<file path="config.mk">
export PLATFORM = ihp-sg13g2
export DESIGN_NAME = output_display_driver
export DESIGN_NICKNAME = d
export VERILOG_FILES = /design/src/rtl/output_display_driver_pkg.sv /design/src/rtl/output_display_driver_bin_to_bcd_8.sv /design/src/rtl/output_display_driver.sv
export SDC_FILE = /design/constraint.sdc
export NUM_CORES = 1
export LEC_CHECK = 0
export BUFFER_PORTS_ARGS = -buffer_cell sg13g2_buf_2
export CAP_MARGIN = 20
export CELL_PAD_IN_SITES_DETAIL_PLACEMENT = 0
export CELL_PAD_IN_SITES_GLOBAL_PLACEMENT = 2
export CORE_ASPECT_RATIO = 0.7
export CORE_MARGIN = 18
export CORE_UTILIZATION = 39
export CTS_BUF_LIST = sg13g2_buf_2
export DETAILED_ROUTE_END_ITERATION = 8
export GPL_ROUTABILITY_DRIVEN = 0
export HOLD_SLACK_MARGIN = 0.08
export PLACE_DENSITY = 0.86
export SYNTH_ARGS = -nofsm -noshare
export SYNTH_HDL_FRONTEND = slang
export SYNTH_HIERARCHICAL = 1
export SYNTH_SLANG_ARGS = --single-unit
</file>
<file path="constraint.sdc">
create_clock -name CLK -period 1.4 [get_ports CLK]
set_clock_uncertainty 0.1 [all_clocks]
set_input_delay 0.28 -clock CLK [delete_from_list [all_inputs] [get_ports CLK]]
set_output_delay 0.28 -clock CLK [all_outputs]
set_load 0.05 [all_outputs]
</file>
<file path="src/rtl/output_display_driver_pkg.sv">
// Shared constants for the SAP-1 output display: segment patterns, digit count, FSM states.
// Segment vectors are {g,f,e,d,c,b,a}, active-low, for a common-anode display.
package output_display_driver_pkg;

  localparam int DIGIT_COUNT = 3;

  localparam logic [6:0] SEG_0     = 7'b1000000;
  localparam logic [6:0] SEG_1     = 7'b1111001;
  localparam logic [6:0] SEG_2     = 7'b0100100;
  localparam logic [6:0] SEG_3     = 7'b0110000;
  localparam logic [6:0] SEG_4     = 7'b0011001;
  localparam logic [6:0] SEG_5     = 7'b0010010;
  localparam logic [6:0] SEG_6     = 7'b0000010;
  localparam logic [6:0] SEG_7     = 7'b1111000;
  localparam logic [6:0] SEG_8     = 7'b0000000;
  localparam logic [6:0] SEG_9     = 7'b0010000;
  localparam logic [6:0] SEG_BLANK = 7'b1111111;

  typedef enum logic [1:0] {
    ST_IDLE  = 2'd0,
    ST_SHIFT = 2'd1,
    ST_DONE  = 2'd2
  } conv_state_t;

  // Codes above 9 cannot come out of the converter; show them dark rather than garbage.
  function automatic logic [6:0] seg_decode(input logic [3:0] nib);
    logic [6:0] seg;
    case (nib)
      4'd0:    seg = SEG_0;
      4'd1:    seg = SEG_1;
      4'd2:    seg = SEG_2;
      4'd3:    seg = SEG_3;
      4'd4:    seg = SEG_4;
      4'd5:    seg = SEG_5;
      4'd6:    seg = SEG_6;
      4'd7:    seg = SEG_7;
      4'd8:    seg = SEG_8;
      4'd9:    seg = SEG_9;
      default: seg = SEG_BLANK;
    endcase
    return seg;
  endfunction

endpackage

</file>
<file path="src/rtl/output_display_driver_bin_to_bcd_8.sv">
// Sequential shift-add-3 converter: 8-bit binary to 10-bit BCD {hundreds[1:0],tens,ones}.
// One capture clock, eight shift clocks, one done clock; busy covers capture through done.
module bin_to_bcd_8
  import output_display_driver_pkg::*;
(
  input  logic       CLK,
  input  logic       CLR,
  input  logic       start,
  input  logic [7:0] bin,
  output logic [9:0] bcd,
  output logic       busy,
  output logic       done
);

  conv_state_t r_state;
  logic [7:0]  r_shift;
  logic [9:0]  r_bcd;
  logic [2:0]  r_count;
  logic        r_busy;
  logic        r_done;

  logic [3:0]  w_ones_adj;
  logic [3:0]  w_tens_adj;

  // Hundreds never exceeds 2 for an 8-bit input, so only tens and ones need correcting.
  assign w_ones_adj = (r_bcd[3:0] >= 4'd5) ? r_bcd[3:0] + 4'd3 : r_bcd[3:0];
  assign w_tens_adj = (r_bcd[7:4] >= 4'd5) ? r_bcd[7:4] + 4'd3 : r_bcd[7:4];

  always_ff @(posedge CLK or posedge CLR) begin
    if (CLR) begin
      r_state <= ST_IDLE;
      r_shift <= '0;
      r_bcd   <= '0;
      r_count <= '0;
      r_busy  <= 1'b0;
      r_done  <= 1'b0;
    end else begin
      case (r_state)
        ST_IDLE: begin
          r_done <= 1'b0;
          if (start) begin
            r_shift <= bin;
            r_bcd   <= '0;
            r_count <= '0;
            r_busy  <= 1'b1;
            r_state <= ST_SHIFT;
          end
        end
        ST_SHIFT: begin
          r_bcd   <= {r_bcd[8], w_tens_adj, w_ones_adj, r_shift[7]};
          r_shift <= {r_shift[6:0], 1'b0};
          r_count <= r_count + 3'd1;
          if (r_count == 3'd7) begin
            r_done  <= 1'b1;
            r_state <= ST_DONE;
          end
        end
        ST_DONE: begin
          r_done  <= 1'b0;
          r_busy  <= 1'b0;
          r_state <= ST_IDLE;
        end
        default: begin
          r_done  <= 1'b0;
          r_busy  <= 1'b0;
          r_state <= ST_IDLE;
        end
      endcase
    end
  end

  assign bcd  = r_bcd;
  assign busy = r_busy;
  assign done = r_done;

endmodule

</file>
<file path="src/rtl/output_display_driver.sv">
// SAP-1 output display: converts the output register to decimal and scans 3 common-anode digits.
// Optional macro LEADING_ZERO_BLANK_EN blanks leading zero hundreds/tens digits.
module output_display_driver
  import output_display_driver_pkg::*;
#(
  parameter int SCAN_DIV = 1024
) (
  input  logic       CLK,
  input  logic       CLR,
  input  logic [7:0] display_input,
  output logic [6:0] seg_bar,
  output logic [2:0] digit_bar,
  output logic       busy
);

  localparam int PW = (SCAN_DIV > 2) ? $clog2(SCAN_DIV) : 1;
  localparam logic [PW-1:0] PRESC_LAST = PW'(SCAN_DIV - 1);

  logic [7:0]    r_last_value;
  logic [1:0]    r_hund;
  logic [3:0]    r_tens;
  logic [3:0]    r_ones;
  logic [PW-1:0] r_presc;
  logic [1:0]    r_idx;
  logic [6:0]    r_seg_bar;
  logic [2:0]    r_digit_bar;

  logic          w_start;
  logic          w_busy;
  logic          w_done;
  logic [9:0]    w_bcd;
  logic [3:0]    w_nib       [DIGIT_COUNT];
  logic [6:0]    w_digit_seg [DIGIT_COUNT];
  logic [DIGIT_COUNT-1:0] w_blank;
  logic [6:0]    w_seg_sel;
  logic [2:0]    w_digit_sel;

  // Compare against the last captured value so changes made mid-conversion are caught later.
  assign w_start = !w_busy && (display_input != r_last_value);

  bin_to_bcd_8 u_bcd (
    .CLK   (CLK),
    .CLR   (CLR),
    .start (w_start),
    .bin   (display_input),
    .bcd   (w_bcd),
    .busy  (w_busy),
    .done  (w_done)
  );

  assign w_nib[0] = r_ones;
  assign w_nib[1] = r_tens;
  assign w_nib[2] = {2'b00, r_hund};

`ifdef LEADING_ZERO_BLANK_EN
  assign w_blank = {(r_hund == 2'd0), (r_hund == 2'd0) && (r_tens == 4'd0), 1'b0};
`else
  assign w_blank = '0;
`endif

  genvar gi;
  generate
    for (gi = 0; gi < DIGIT_COUNT; gi++) begin : g_dec
      assign w_digit_seg[gi] = w_blank[gi] ? SEG_BLANK : seg_decode(w_nib[gi]);
    end
  endgenerate

  always_comb begin
    w_seg_sel   = SEG_BLANK;
    w_digit_sel = 3'b111;
    case (r_idx)
      2'd0: begin
        w_seg_sel   = w_digit_seg[0];
        w_digit_sel = 3'b110;
      end
      2'd1: begin
        w_seg_sel   = w_digit_seg[1];
        w_digit_sel = 3'b101;
      end
      2'd2: begin
        w_seg_sel   = w_digit_seg[2];
        w_digit_sel = 3'b011;
      end
      default: begin
        w_seg_sel   = SEG_BLANK;
        w_digit_sel = 3'b111;
      end
    endcase
  end

  // Segments and digit enable come from the same index on the same edge, so no ghosting.
  always_ff @(posedge CLK or posedge CLR) begin
    if (CLR) begin
      r_last_value <= '0;
      r_hund       <= '0;
      r_tens       <= '0;
      r_ones       <= '0;
      r_presc      <= '0;
      r_idx        <= '0;
      r_seg_bar    <= SEG_BLANK;
      r_digit_bar  <= 3'b111;
    end else begin
      if (w_start) begin
        r_last_value <= display_input;
      end
      if (w_done) begin
        r_hund <= w_bcd[9:8];
        r_tens <= w_bcd[7:4];
        r_ones <= w_bcd[3:0];
      end
      if (r_presc == PRESC_LAST) begin
        r_presc <= '0;
        r_idx   <= (r_idx == 2'd2) ? 2'd0 : r_idx + 2'd1;
      end else begin
        r_presc <= r_presc + 1'b1;
      end
      r_seg_bar   <= w_seg_sel;
      r_digit_bar <= w_digit_sel;
    end
  end

  assign seg_bar   = r_seg_bar;
  assign digit_bar = r_digit_bar;
  assign busy      = w_busy;

endmodule
</file>
Yosys cells after proc, flatten, opt, wreduce, memory -nomap -nowiden:

Memory sizes are Yosys's and may differ from the RTL's.
Cells that the tools add are included.
W data, S select, Z words.

* register bits: 65
* bits in latches: 0
* bits in writable memories: 0
* bits in read-only memories: 336
* output and inout bits: 11
* memories: 3

Memories
* (name not given): depth 16, width 7, rd ports 1, clocked after memory_dff 0, wr ports 0, line output_display_driver_pkg.sv:28 `case (nib)`
* (name not given): depth 16, width 7, rd ports 1, clocked after memory_dff 0, wr ports 0, line output_display_driver_pkg.sv:28
* (name not given): depth 16, width 7, rd ports 1, clocked after memory_dff 0, wr ports 0, line output_display_driver_pkg.sv:28

* add/sub/neg operators: 5
* multiply operators: 0
* div/mod/pow operators: 0
* magnitude comparators: 2
* eq/ne operators: 8
* shifts and indexed selects: 0
* multiplexer cells: 19
* bitwise logic cells: 1
* reduce and logical (&&, ||, !) cells: 8

Operator list (count)
* $pmux W7 S3: 1
* $mux W10: 2
* $pmux W10 S2: 1
* $pmux W8 S2: 1
* $add A10 B1 Y10 const B: 1
* $eq A10 B10 Y1 const B: 1
* $pmux W3 S3: 1
* $add A4 B2 Y4 const B: 2
* $ge A4 B3 Y1 const B: 2
* $mux W4: 2
* $mux W8: 1
* $ne A8 B8 Y1: 1
* $mux W2: 3
* $pmux W3 S2: 1
* $reduce_and A2 Y1: 3
* $eq A2 B1 Y1 const B: 2
* $logic_not A2 Y1: 2
* $ne A2 B1 Y1 const B: 2
* $pmux W2 S2: 1
* $add A3 B1 Y3 const B: 1
* $eq A3 B3 Y1 const B: 1
* $mux W1: 3
* $mux W3: 1
* $add A2 B1 Y2 const B: 1
* 6 further kinds: 6

Longest topological paths before layout:

Gate-level depths: netlist (run 1).

* word-level depth: 4
* gate-level depth with buffers: 8
* mapped depth without buffers: 6

Hierarchy:

The synthesis (run 1) kept the hierarchy.

By module, submodules not included
* output_display_driver: instances 1, cells an instance 184, area an instance 3420.0 µm², sequential area each 1959.6 µm²
* bin_to_bcd_8: instances 1, cells an instance 121, area an instance 2324.2 µm², sequential area each 1224.7 µm²

Least setup slack after synthesis (run 1):

Ideal clock, no wire load.

* kind: reg2reg
* from: reg u_bcd.r_busy (netlist: u_bcd/busy)
* to: reg u_bcd.r_shift[1]
* library setup time: 122 ps
* data arrival time: 1232 ps
* setup slack: -54 ps
* cell stages (with the launch flop): 8
* path buffers: 3
* cells stage by stage: dfrbpq_1 buf_1 a21oi_1 nor2_2 or2_1 buf_8 buf_16 mux2_1

* longest elaborated chain between the ends: 4

RTL lines
* start: declaration: line output_display_driver_bin_to_bcd_8.sv:19 `logic r_busy;`
* start signal: assignment: line output_display_driver_bin_to_bcd_8.sv:35 `r_busy <= 1'b0;`
* start signal: assignment: line output_display_driver_bin_to_bcd_8.sv:45 `r_busy <= 1'b1;`
* start signal: assignment: line output_display_driver_bin_to_bcd_8.sv:60 `r_busy <= 1'b0;`
* $logic_not A1 Y1: line output_display_driver.sv:39 `assign w_start = !w_busy && (display_input != r_last_value);`
* $logic_and A1 B1 Y1: line output_display_driver.sv:39
* named net w_start: line output_display_driver.sv:28 `logic w_start;`
* $ne A2 B1 Y1 (no line)
* $reduce_and A2 Y1 (no line)
* end signal: assignment: line output_display_driver_bin_to_bcd_8.sv:42 `r_shift <= bin;`
* end signal: assignment: line output_display_driver_bin_to_bcd_8.sv:51 `r_shift <= {r_shift[6:0], 1'b0};`
* end: declaration: line output_display_driver_bin_to_bcd_8.sv:16 `logic [7:0] r_shift;`

The timed path passes the listed nets, and every way through them passes these cells.
A chain may end at the register's enable or synchronous reset.

Final worst setup path (run 1):

* from: in display_input[5]
* to: reg u_bcd.r_shift[6]

* longest elaborated chain between the ends: 4

RTL lines
* start: declaration: line output_display_driver.sv:10 `input logic [7:0] display_input,`
* $ne A8 B8 Y1: line output_display_driver.sv:39
* $logic_and A1 B1 Y1: line output_display_driver.sv:39
* named net w_start: line output_display_driver.sv:28
* $ne A2 B1 Y1 (no line)
* $reduce_and A2 Y1 (no line)

The timed path passes the listed nets, and every way through them passes these cells.

==> results by group, run 1 <==
Status
  • Status: complete, but fails checks
  • Failing checks: max-fanout violations

Synth
  • Area fraction of the dominant cell type after synthesis: 0.554
  • Most frequent cell after synthesis: dfrbpq_1
  • Warnings, synthesis: 4
  • Synth Net Count: 315
  • Area leader, netlist: dfrbpq_1
  • Post-synth top cells: dfrbpq_1, o21ai_1, inv_1
  • Post-Synthesis Cells: 305
  • Sequential share of the synthesized area: 0.554
  • Average size of a mapped cell: 18.8 µm²
  • Mapped cell area: 5740 µm²
  • Synth unique cells: 30
  • Synth Register Bits: 65
  • Main area contributors after synthesis: dfrbpq_1, mux2_1, o21ai_1
  • Main synth FF type: dfrbpq_1

Worst setup path
  • Crit path DAT: 1.49 ns
  • Critical Path, Cell by Cell: dlygate4sd3_1 > buf_2 > xor2_1 > nor4_2 > a21oi_2 > nor2_2 > or2_1 > buf_8 > mux2_2
  • Worst path max stage delay: 0.36 ns
  • WP data required: 1.51 ns
  • Slowest CP cell: dlygate4sd3_1
  • Worst-path fanout max: 8
  • Startpoint types: input pin
  • Worst Setup End Kind: register
  • WS Path Type: input pin to register

Global route
  • GRT Util Overall: 0.0512
  • First-pass GRT wire length: 14900 µm
  • Initial antenna violation count: 0
  • Vias in the first global route: 2464
  • Largest net degree at the start of global routing: 17
  • Total gr overflow: 0
  • GRT Metal3 Usage: 0.0936
  • Most used routing layer: Metal2
  • Grt Metal2 use: 0.113
  • Metal4 usage: 0

Die
  • Die Ht: 138 µm
  • Die X: 181 µm
  • Die footprint: 24900 µm²
  • Tap cells: 0
  • Boundary Pins: 21
  • Floorplan row count: 26
  • Initial Util: 0.405
  • Core Area: 14200 µm²

Clock tree
  • CTS buffer count: 17
  • CTS Buffer Depth: 2
  • TritonCTS clock tree: built
  • Clk Latency, worst-skew pair: 0.32 ns
  • CTS root buffer: buf_2
  • Htree depth: 4
  • Clk sink count: 65
  • Clk slew on worst S/H paths: 0.06 ns

Drt
  • First DRT Iteration DRCs: 71
  • Routed WL: 8870 µm
  • Avg Vias per Cell: 5.88
  • Per-cell routed wire length: 23.3 µm
  • # DRC: 0
  • Antenna Nets Post-Route: 0
  • First-pass DRT Iterations: 4
  • Routed vias: 2233

Cells and area
  • Fin area: 6360 µm²
  • # diodes: 0
  • Reg area: 3180 µm²
  • Fraction of layout cells with a size suffix above 1: 0.137
  • Post-layout nets: 377
  • Layout area overhead: 10.7%
  • Multi-input gate area: 2250 µm²
  • Filler cell count: 851

Timing
  • WHS: 0.140 ns
  • Setup Viol. Count Final: 0
  • Relative slew slack: 0.903
  • Min Tclk post-route: 1.38 ns
  • Slew @ Worst Pin: 0.243 ns
  • Max-fanout violation count: 1
  • Peak Freq: 0.723 GHz
  • Final period utilization: 0.988
  • Pins Over Slew Limit: 0
  • Setup TNS Final: 0 ns
  • Final Hold Fails: 0

Flow run
  • Max-Cap Viols: 0

Place
  • IO buf count: 20
  • Final HPWL DP: 6430 µm
  • DP Area: 6030 µm²

Pwr
  • Peak supply drop: 6610 µV
  • PwrDens: 1000 nW/µm²
  • Leakage: 521 nW

Worst hold path
  • Hold Crit Class: input pin to register
[worst max-delay path: cells and delay by family]
| family | cells | cell delay, ns |
|---|---|---|
| compound gates | 1 | 0.10 |
| xor+xnor | 1 | 0.11 |
| buf+inv | 3 | 0.55 |
| mux | 1 | 0.17 |
| simple gates | 3 | 0.27 |
[report_power, final]
| group | switching (mW) | internal (mW) | total, mW |
|---|---|---|---|
| Sequential | 0.356 | 3.36 | 3.72 |
| Combinational | 0.946 | 0.975 | 1.92 |
| Clock | 0.449 | 0.268 | 0.718 |
| Total | 1.75 | 4.61 | 6.36 |
[stage by stage]
stage | instances | util | worst slack [ns] | total power, mW
after floorplan | 305 | - | -0.0439 | 5.23
after global placement | 343 | 0.425 | 0.0178 | 5.62
after detailed placement | 343 | 0.425 | -0.0333 | 5.64
after CTS | 379 | 0.446 | 0.00997 | 6.36
after global routing | 380 | 0.448 | -0.00852 | 6.70
final | 380 | 0.448 | 0.0168 | 6.36
[kinds of logic (layout without fill, tap and decap cells)]
| family | count (synthesis) | after routing | share of synthesized area |
|---|---|---|---|
| AOI/OAI and AO/OA | 64 | 64 | 0.112 |
| xor gates and xnor gates | 20 | 20 | 0.0505 |
| buffers and inverters | 42 | 117 | 0.0572 |
| DFF | 65 | 65 | 0.554 |
| muxes | 30 | 30 | 0.0960 |
| and+or+nand+nor | 84 | 84 | 0.130 |
[layer usage]
metal | vias to the layer above | wire length [µm]
Metal5 | - | 0
Metal4 | 0 | 30
Metal3 | 10 | 4380
Metal2 | 1001 | 4460
Metal1 | 1222 | -
[area by class of cell]
type	count	share of cell area
clock buffers	17	0.0243
clock inverters	15	0.0128
inverters	29	0.0248
repair buffers	56	0.0839
flip-flops and latches	65	0.501
multi-input cells	198	0.353
[placed cells by master, fill, tap and decap left out, types with 8 or more instances in the layout]
cell,count
nand2_1,18
inv_1,44
buf_2,40
nand3_1,15
mux2_1,26
o21ai_1,31
nor2_1,16
dfrbpq_1,65
a21oi_1,14
buf_1,26
xor2_1,13
a21o_1,8
[registers in the layout, indices dropped and copies added (netlist names)]
| signal | count |
|---|---|
| u_bcd/done | 1 |
| u_bcd/r_shift | 8 |
| r_hund | 2 |
| digit_bar | 3 |
| r_ones | 4 |
| u_bcd/r_count | 3 |
| r_idx | 2 |
| u_bcd/r_state | 2 |
| seg_bar | 7 |
| r_last_value | 8 |
| r_tens | 4 |
| u_bcd/bcd | 10 |
| u_bcd/busy | 1 |
| r_presc | 10 |
[worst paths after layout]
check | depth (start not counted) | start | to | slack (ns)
worst min register to register | 1 | r_presc[5]$_DFF_PP0_ | r_presc[5]$_DFF_PP0_ | 0.18
min in group asynchronous | 2 | CLR | u_bcd/bcd[1]$_DFFE_PP0P_ | 0.21
worst max register to register | 7 | r_last_value[0]$_DFFE_PP0P_ | u_bcd/r_shift[6]$_DFFE_PP0P_ | 0.08
worst min-delay path | 3 | display_input[2] | r_last_value[2]$_DFFE_PP0P_ | 0.14
worst max-delay path | 9 | display_input[5] | u_bcd/r_shift[6]$_DFFE_PP0P_ | 0.02
max in group asynchronous | 3 | CLR | r_last_value[2]$_DFFE_PP0P_ | 0.66
[what timing repair did]
action | 4_1_cts | 5_1_grt
gates resized for setup | 0 | 3
hold buffers | 4 | 0
setup buffers | 0 | 1
endpoints found under the setup margin | 0 | 20
hold endpoints to repair | 4 | 0
Note: power is estimated with default switching activity, not from simulation.
==> inputs of run 2 (changes only) <==
--- a/config.mk
+++ b/config.mk
@@ -10,7 +10,6 @@
 export CELL_PAD_IN_SITES_DETAIL_PLACEMENT = 0
 export CELL_PAD_IN_SITES_GLOBAL_PLACEMENT = 2
 export CORE_ASPECT_RATIO = 0.7
-export CORE_MARGIN = 18
 export CORE_UTILIZATION = 39
 export CTS_BUF_LIST = sg13g2_buf_2
 export DETAILED_ROUTE_END_ITERATION = 8
==> results by group, run 2 (synthesized netlist as in run 1, its figures left out) <==
Status
  • Status: complete, but fails checks
  • Failing checks: max-fanout violations

Global route
  • Initial antenna violation count: 0
  • First-pass GRT wire length: 14600 µm
  • Vias in the first global route: 2411
  • Total gr overflow: 0
  • GRT Util Overall: 0.0529
  • Largest net degree at the start of global routing: 17

Clock tree
  • Clk Latency, worst-skew pair: 0.32 ns
  • Clk slew on worst S/H paths: 0.06 ns
  • Clk sink count: 65
  • Htree depth: 4
  • CTS root buffer: buf_2
  • # Post-CTS Setup Buffers: 0
  • CTS buffer count: 17
  • TritonCTS clock tree: built
  • CTS Buffer Depth: 2

Die
  • Tap cells: 0
  • Die X: 180 µm
  • Die Ht: 137 µm
  • Floorplan row count: 26
  • Initial Util: 0.405
  • Die footprint: 24600 µm²
  • Core Area: 14200 µm²
  • Boundary Pins: 21

Cells and area
  • # diodes: 0
  • Post-layout nets: 376
  • Commonest non-fill, non-tap cells in the layout: dfrbpq_1, inv_1, buf_2
  • Non-Filler Instances: 379
  • Fraction of layout cells with a size suffix above 1: 0.137
  • Filler cell count: 854
  • Commonest non-fill, non-tap cell in the layout: dfrbpq_1
  • Layout area overhead: 10.3%

Place
  • IO buf count: 20
  • Final HPWL DP: 6610 µm
  • Placed Instances: 343

Worst setup path
  • Startpoint types: register
  • Critical Path, Cell by Cell: xor2_1 > nor4_2 > a21oi_2 > nor2_2 > or2_1 > buf_8 > mux2_2
  • Worst R2R Path Depth: 7
  • Slowest CP cell: dfrbpq_1
  • Worst Setup End Kind: register
  • Crit path DAT: 1.41 ns
  • Worst-path fanout max: 8
  • WP data required: 1.50 ns
  • WS Path Type: register to register
  • Worst path max stage delay: 0.20 ns

Drt
  • Avg Vias per Cell: 5.93
  • First-pass DRT Iterations: 4
  • Routed WL: 9140 µm
  • First DRT Iteration DRCs: 91
  • # DRC: 0
  • Per-cell routed wire length: 24.1 µm
  • Antenna Nets Post-Route: 0
  • Routed vias: 2248

Timing
  • Setup TNS Final: 0 ns
  • Max-fanout violation count: 1
  • Peak Freq: 0.762 GHz
  • Pins Over Slew Limit: 0
  • Final period utilization: 0.937
  • Slew @ Worst Pin: 0.243 ns
  • Min Tclk post-route: 1.31 ns
  • Relative slew slack: 0.903
  • RSZ-0062 raised after global routing: no
  • Setup Viol. Count Final: 0
  • Final Hold Fails: 0

Pwr
  • Peak supply drop: 5580 µV
  • PwrDens: 1000 nW/µm²
  • Overall power: 6.37 mW
  • Leakage: 520 nW

Worst hold path
  • Hold path depth: 3
  • Hold Crit Class: input pin to register

Flow run
  • Max-Cap Viols: 0
==> run 2: cell count changes in the layout (fill, tap and decap cells not counted), sizes merged <==
cell / delta
buf: -1
==> run 2: worst max-delay path, delay by kind of cell (launching register included) <==
family	cells	cell delay [ns]
simple gates	3	0.37
compound gates	1	0.11
flops	1	0.20
buf+inv	1	0.10
xor+xnor	1	0.13
mux	1	0.18
==> run 2: worst paths after layout <==
path	end	from	slack, ns
max in group asynchronous	r_presc[8]$_DFF_PP0_	CLR	0.62
min in group asynchronous	u_bcd/r_shift[6]$_DFFE_PP0P_	CLR	0.17
setup / recovery	u_bcd/r_shift[5]$_DFFE_PP0P_	r_last_value[0]$_DFFE_PP0P_	0.09
hold reg to reg	r_presc[3]$_DFF_PP0_	r_presc[3]$_DFF_PP0_	0.19
setup reg to reg	u_bcd/r_shift[5]$_DFFE_PP0P_	r_last_value[0]$_DFFE_PP0P_	0.09
hold / removal	r_last_value[0]$_DFFE_PP0P_	display_input[0]	0.14
==> run 2: power breakdown <==
group	internal [mW]	switching (mW)
registers	3.36	0.369
clock network	0.268	0.448
logic	0.969	0.949
total	4.60	1.77
==> run 2: final cells by class <==
class | instances | area [µm²] | share of cell area
sequential | 65 | 3180 | 0.502
inverter | 29 | 158 | 0.0249
clock buffer | 17 | 154 | 0.0243
clock inverter | 15 | 81.6 | 0.0129
multi-input combinational | 198 | 2250 | 0.355
timing repair buffer | 55 | 512 | 0.0807
==> run 2: timing repair <==
item | in CTS | in global routing
resized for setup | 0 | 3
setup endpoints to repair | 0 | 10
hold endpoints to repair | 4 | 0
hold buffers | 4 | 0
==> run 2: stage by stage <==
step           cell area [µm²]  worst slack [ns]   util  hold WS (ns)
5_1_grt                   6340            0.0222  0.446        0.0941
2_1_floorplan             5750           -0.0439      -         0.156
3_5_place_dp              6020           -0.0476  0.424         0.173
4_1_cts                   6320            0.0848  0.445         0.123
6_report                  6340            0.0879  0.446         0.140
3_3_place_gp              6020           0.00725  0.424         0.166
==> run 2: per-layer routing <==
metal | GRT usage | routed length (µm)
Metal4 | 0 | 110
Metal5 | 0 | 0
Metal2 | 0.122 | 4510
Metal3 | 0.0934 | 4510
==> inputs of run 3 (changes only) <==
--- a/config.mk
+++ b/config.mk
@@ -18,5 +18,5 @@
 export PLACE_DENSITY = 0.86
 export SYNTH_ARGS = -nofsm -noshare
 export SYNTH_HDL_FRONTEND = slang
-export SYNTH_HIERARCHICAL = 1
 export SYNTH_SLANG_ARGS = --single-unit
+export TNS_END_PERCENT = 30
==> results by group, run 3 <==
Status
  • Status: complete, but fails checks
  • Failing checks: max-fanout violations

Worst setup path
  • Worst Setup End Kind: register
  • Reg2reg start: r_last_value[7]$_DFFE_PP0P_
  • WP data required: 1.50 ns
  • Worst R2R Path Depth: 7
  • CP startpoint: r_last_value[7]$_DFFE_PP0P_
  • WS Path Type: register to register
  • Reg-to-reg endpoint: u_bcd.bcd[7]$_DFFE_PP0P_
  • Crit path DAT: 1.42 ns
  • CP endpoint: u_bcd.bcd[7]$_DFFE_PP0P_
  • Startpoint types: register
  • Worst-path fanout max: 8
  • Setup slack, reg-to-reg: 0.08 ns

Drt
  • Per-cell routed wire length: 22.6 µm
  • Routed WL: 8560 µm
  • Avg Vias per Cell: 5.91
  • Routed vias: 2239
  • # DRC: 0
  • First DRT Iteration DRCs: 137
  • First-pass DRT Iterations: 4
  • Antenna Nets Post-Route: 0

Timing
  • Peak Freq: 0.756 GHz
  • RSZ-0062 raised after global routing: yes
  • WHS: 0.130 ns
  • Pins Over Slew Limit: 0
  • Max-fanout violation count: 1
  • Relative slew slack: 0.904
  • Final period utilization: 0.945
  • Final Hold Fails: 0
  • Slew @ Worst Pin: 0.242 ns
  • Min Tclk post-route: 1.32 ns
  • Setup Viol. Count Final: 0

Global route
  • GRT Util Overall: 0.0516
  • Vias in the first global route: 2361
  • First-pass GRT wire length: 14100 µm
  • Initial antenna violation count: 0
  • Total gr overflow: 0
  • Largest net degree at the start of global routing: 17

Pwr
  • NetSw: 1.74 mW
  • Peak supply drop: 10400 µV
  • PwrDens: 1000 nW/µm²
  • Leakage: 516 nW
  • Overall power: 6.32 mW
  • Logic gate share of total power: 0.306
  • Internal Power: 4.58 mW
  • Sw Ratio: 0.275
  • Seq pwr share: 0.581
  • Clk network pwr share: 0.114

Cells and area
  • Non-Filler Instances: 379
  • Post-layout nets: 376
  • Finished Core Util: 0.446
  • Filler cell count: 856
  • Reg area: 3200 µm²
  • Commonest non-fill, non-tap cell in the layout: dfrbpq_1
  • Commonest non-fill, non-tap cells in the layout: dfrbpq_1, buf_2, inv_1
  • # diodes: 0
  • Multi-input gate area: 2230 µm²
  • Layout area overhead: 10.7%
  • Fraction of layout cells with a size suffix above 1: 0.140
  • Fin area: 6310 µm²

Synth
  • Post-Synthesis Cells: 301
  • Post-synth top cells: dfrbpq_1, mux2_1, o21ai_1
  • Warnings, synthesis: 1
  • Mapped cell area: 5700 µm²
  • Area fraction of the dominant cell type after synthesis: 0.559
  • Most frequent cell after synthesis: dfrbpq_1
  • Synth unique cells: 30
  • Synth Register Bits: 65
  • Main area contributors after synthesis: dfrbpq_1, mux2_1, o21ai_1
  • Synth Net Count: 311
  • Main synth FF type: dfrbpq_1
  • Area leader, netlist: dfrbpq_1
  • Sequential share of the synthesized area: 0.559
  • Average size of a mapped cell: 18.9 µm²

Clock tree
  • Htree depth: 4
  • CTS buffer count: 17
  • CTS Buffer Depth: 2
  • CTS root buffer: buf_2
  • Clk Latency, worst-skew pair: 0.33 ns
  • Clk sink count: 65
  • Clk slew on worst S/H paths: 0.06 ns
  • TritonCTS clock tree: built

Die
  • Core Area: 14200 µm²
  • Floorplan row count: 26
  • Tap cells: 0
  • Die X: 179 µm
  • Boundary Pins: 21
  • Initial Util: 0.403
  • Die footprint: 24400 µm²
  • Die Ht: 136 µm

Place
  • Placed Instances: 346
  • IO buf count: 20
  • DP Area: 6050 µm²
  • Final HPWL DP: 6370 µm

Worst hold path
  • Hold Crit Class: input pin to asynchronous set/reset pin

Flow run
  • Max-Cap Viols: 0
-- run 3: worst min path at each step --
| stage | end |
|---|---|
| 2_1_floorplan | r_presc[9]$_DFF_PP0_ |
| 3_3_place_gp | r_presc[3]$_DFF_PP0_ |
| 3_5_place_dp | r_presc[3]$_DFF_PP0_ |
| 4_1_cts | u_bcd.r_count[1]$_DFFE_PP0P_ |
| 5_1_grt | u_bcd.r_count[1]$_DFFE_PP0P_ |
| 6_report | u_bcd.r_count[1]$_DFFE_PP0P_ |
-- run 3: routing by layer --
| layer | wire length [µm] | track usage | up-vias |
|---|---|---|---|
| Metal1 | - | - | 1215 |
| Metal3 | 4250 | 0.0923 | 22 |
| Metal4 | 74 | 0 | 0 |
| Metal2 | 4240 | 0.116 | 1002 |
| Metal5 | 0 | 0 | - |
-- run 3: layout make-up --
type | instances | area share
Timing Repair Buffer | 58 | 0.0811
Clock buffer | 17 | 0.0244
Clock inverter | 15 | 0.0129
Sequential cell | 65 | 0.506
Inverter | 25 | 0.0219
Multi-Input combinational cell | 199 | 0.353
-- run 3: cells by family (layout without fill, tap and decap cells) --
logic type             Yosys count  in the layout  synth area share
XOR/XNOR                        21             21            0.0535
AND/OR/NAND/NOR                 89             89             0.137
multiplexers                    28             28            0.0891
flip-flops                      65             65             0.559
AO/OA/AOI/OAI                   61             61             0.112
buffers and inverters           37            115            0.0500
-- run 3: critical path: stages (launching register included) --
cell and delay, ns:
dfrbpq_1 0.20, xnor2_1 0.09, nand4_1 0.16, o21ai_1 0.20
buf_1 0.12, and2_2 0.14, buf_8 0.10, a21o_1 0.10
-- run 3: power by group through the flow --
stage               registers, mW  logic (mW)  clock network [mW]
finish                       3.67        1.93               0.718
global route                 3.73        2.14               0.821
CTS                          3.65        1.93               0.746
detailed placement           3.70        1.92                   0
global placement             3.69        1.90                   0
floorplan                    3.60        1.59                   0
-- run 3: per-stage QoR --
| stage | worst slack, ns | TNS [ns] |
|---|---|---|
| finish | 0.0764 | 0 |
| CTS | 0.0464 | 0 |
| floorplan | 0.0869 | 0 |
| detailed placement | -0.0964 | -0.503 |
| global route | -0.0185 | -0.162 |
| global placement | -0.0294 | -0.170 |
-- run 3: repair_timing --
item / in CTS / in global routing
endpoints found under the hold margin: 0 / 0
setup buffers: 0 / 1
gates resized for setup: 0 / 7
hold buffers: 0 / 0
endpoints found under the setup margin: 0 / 6
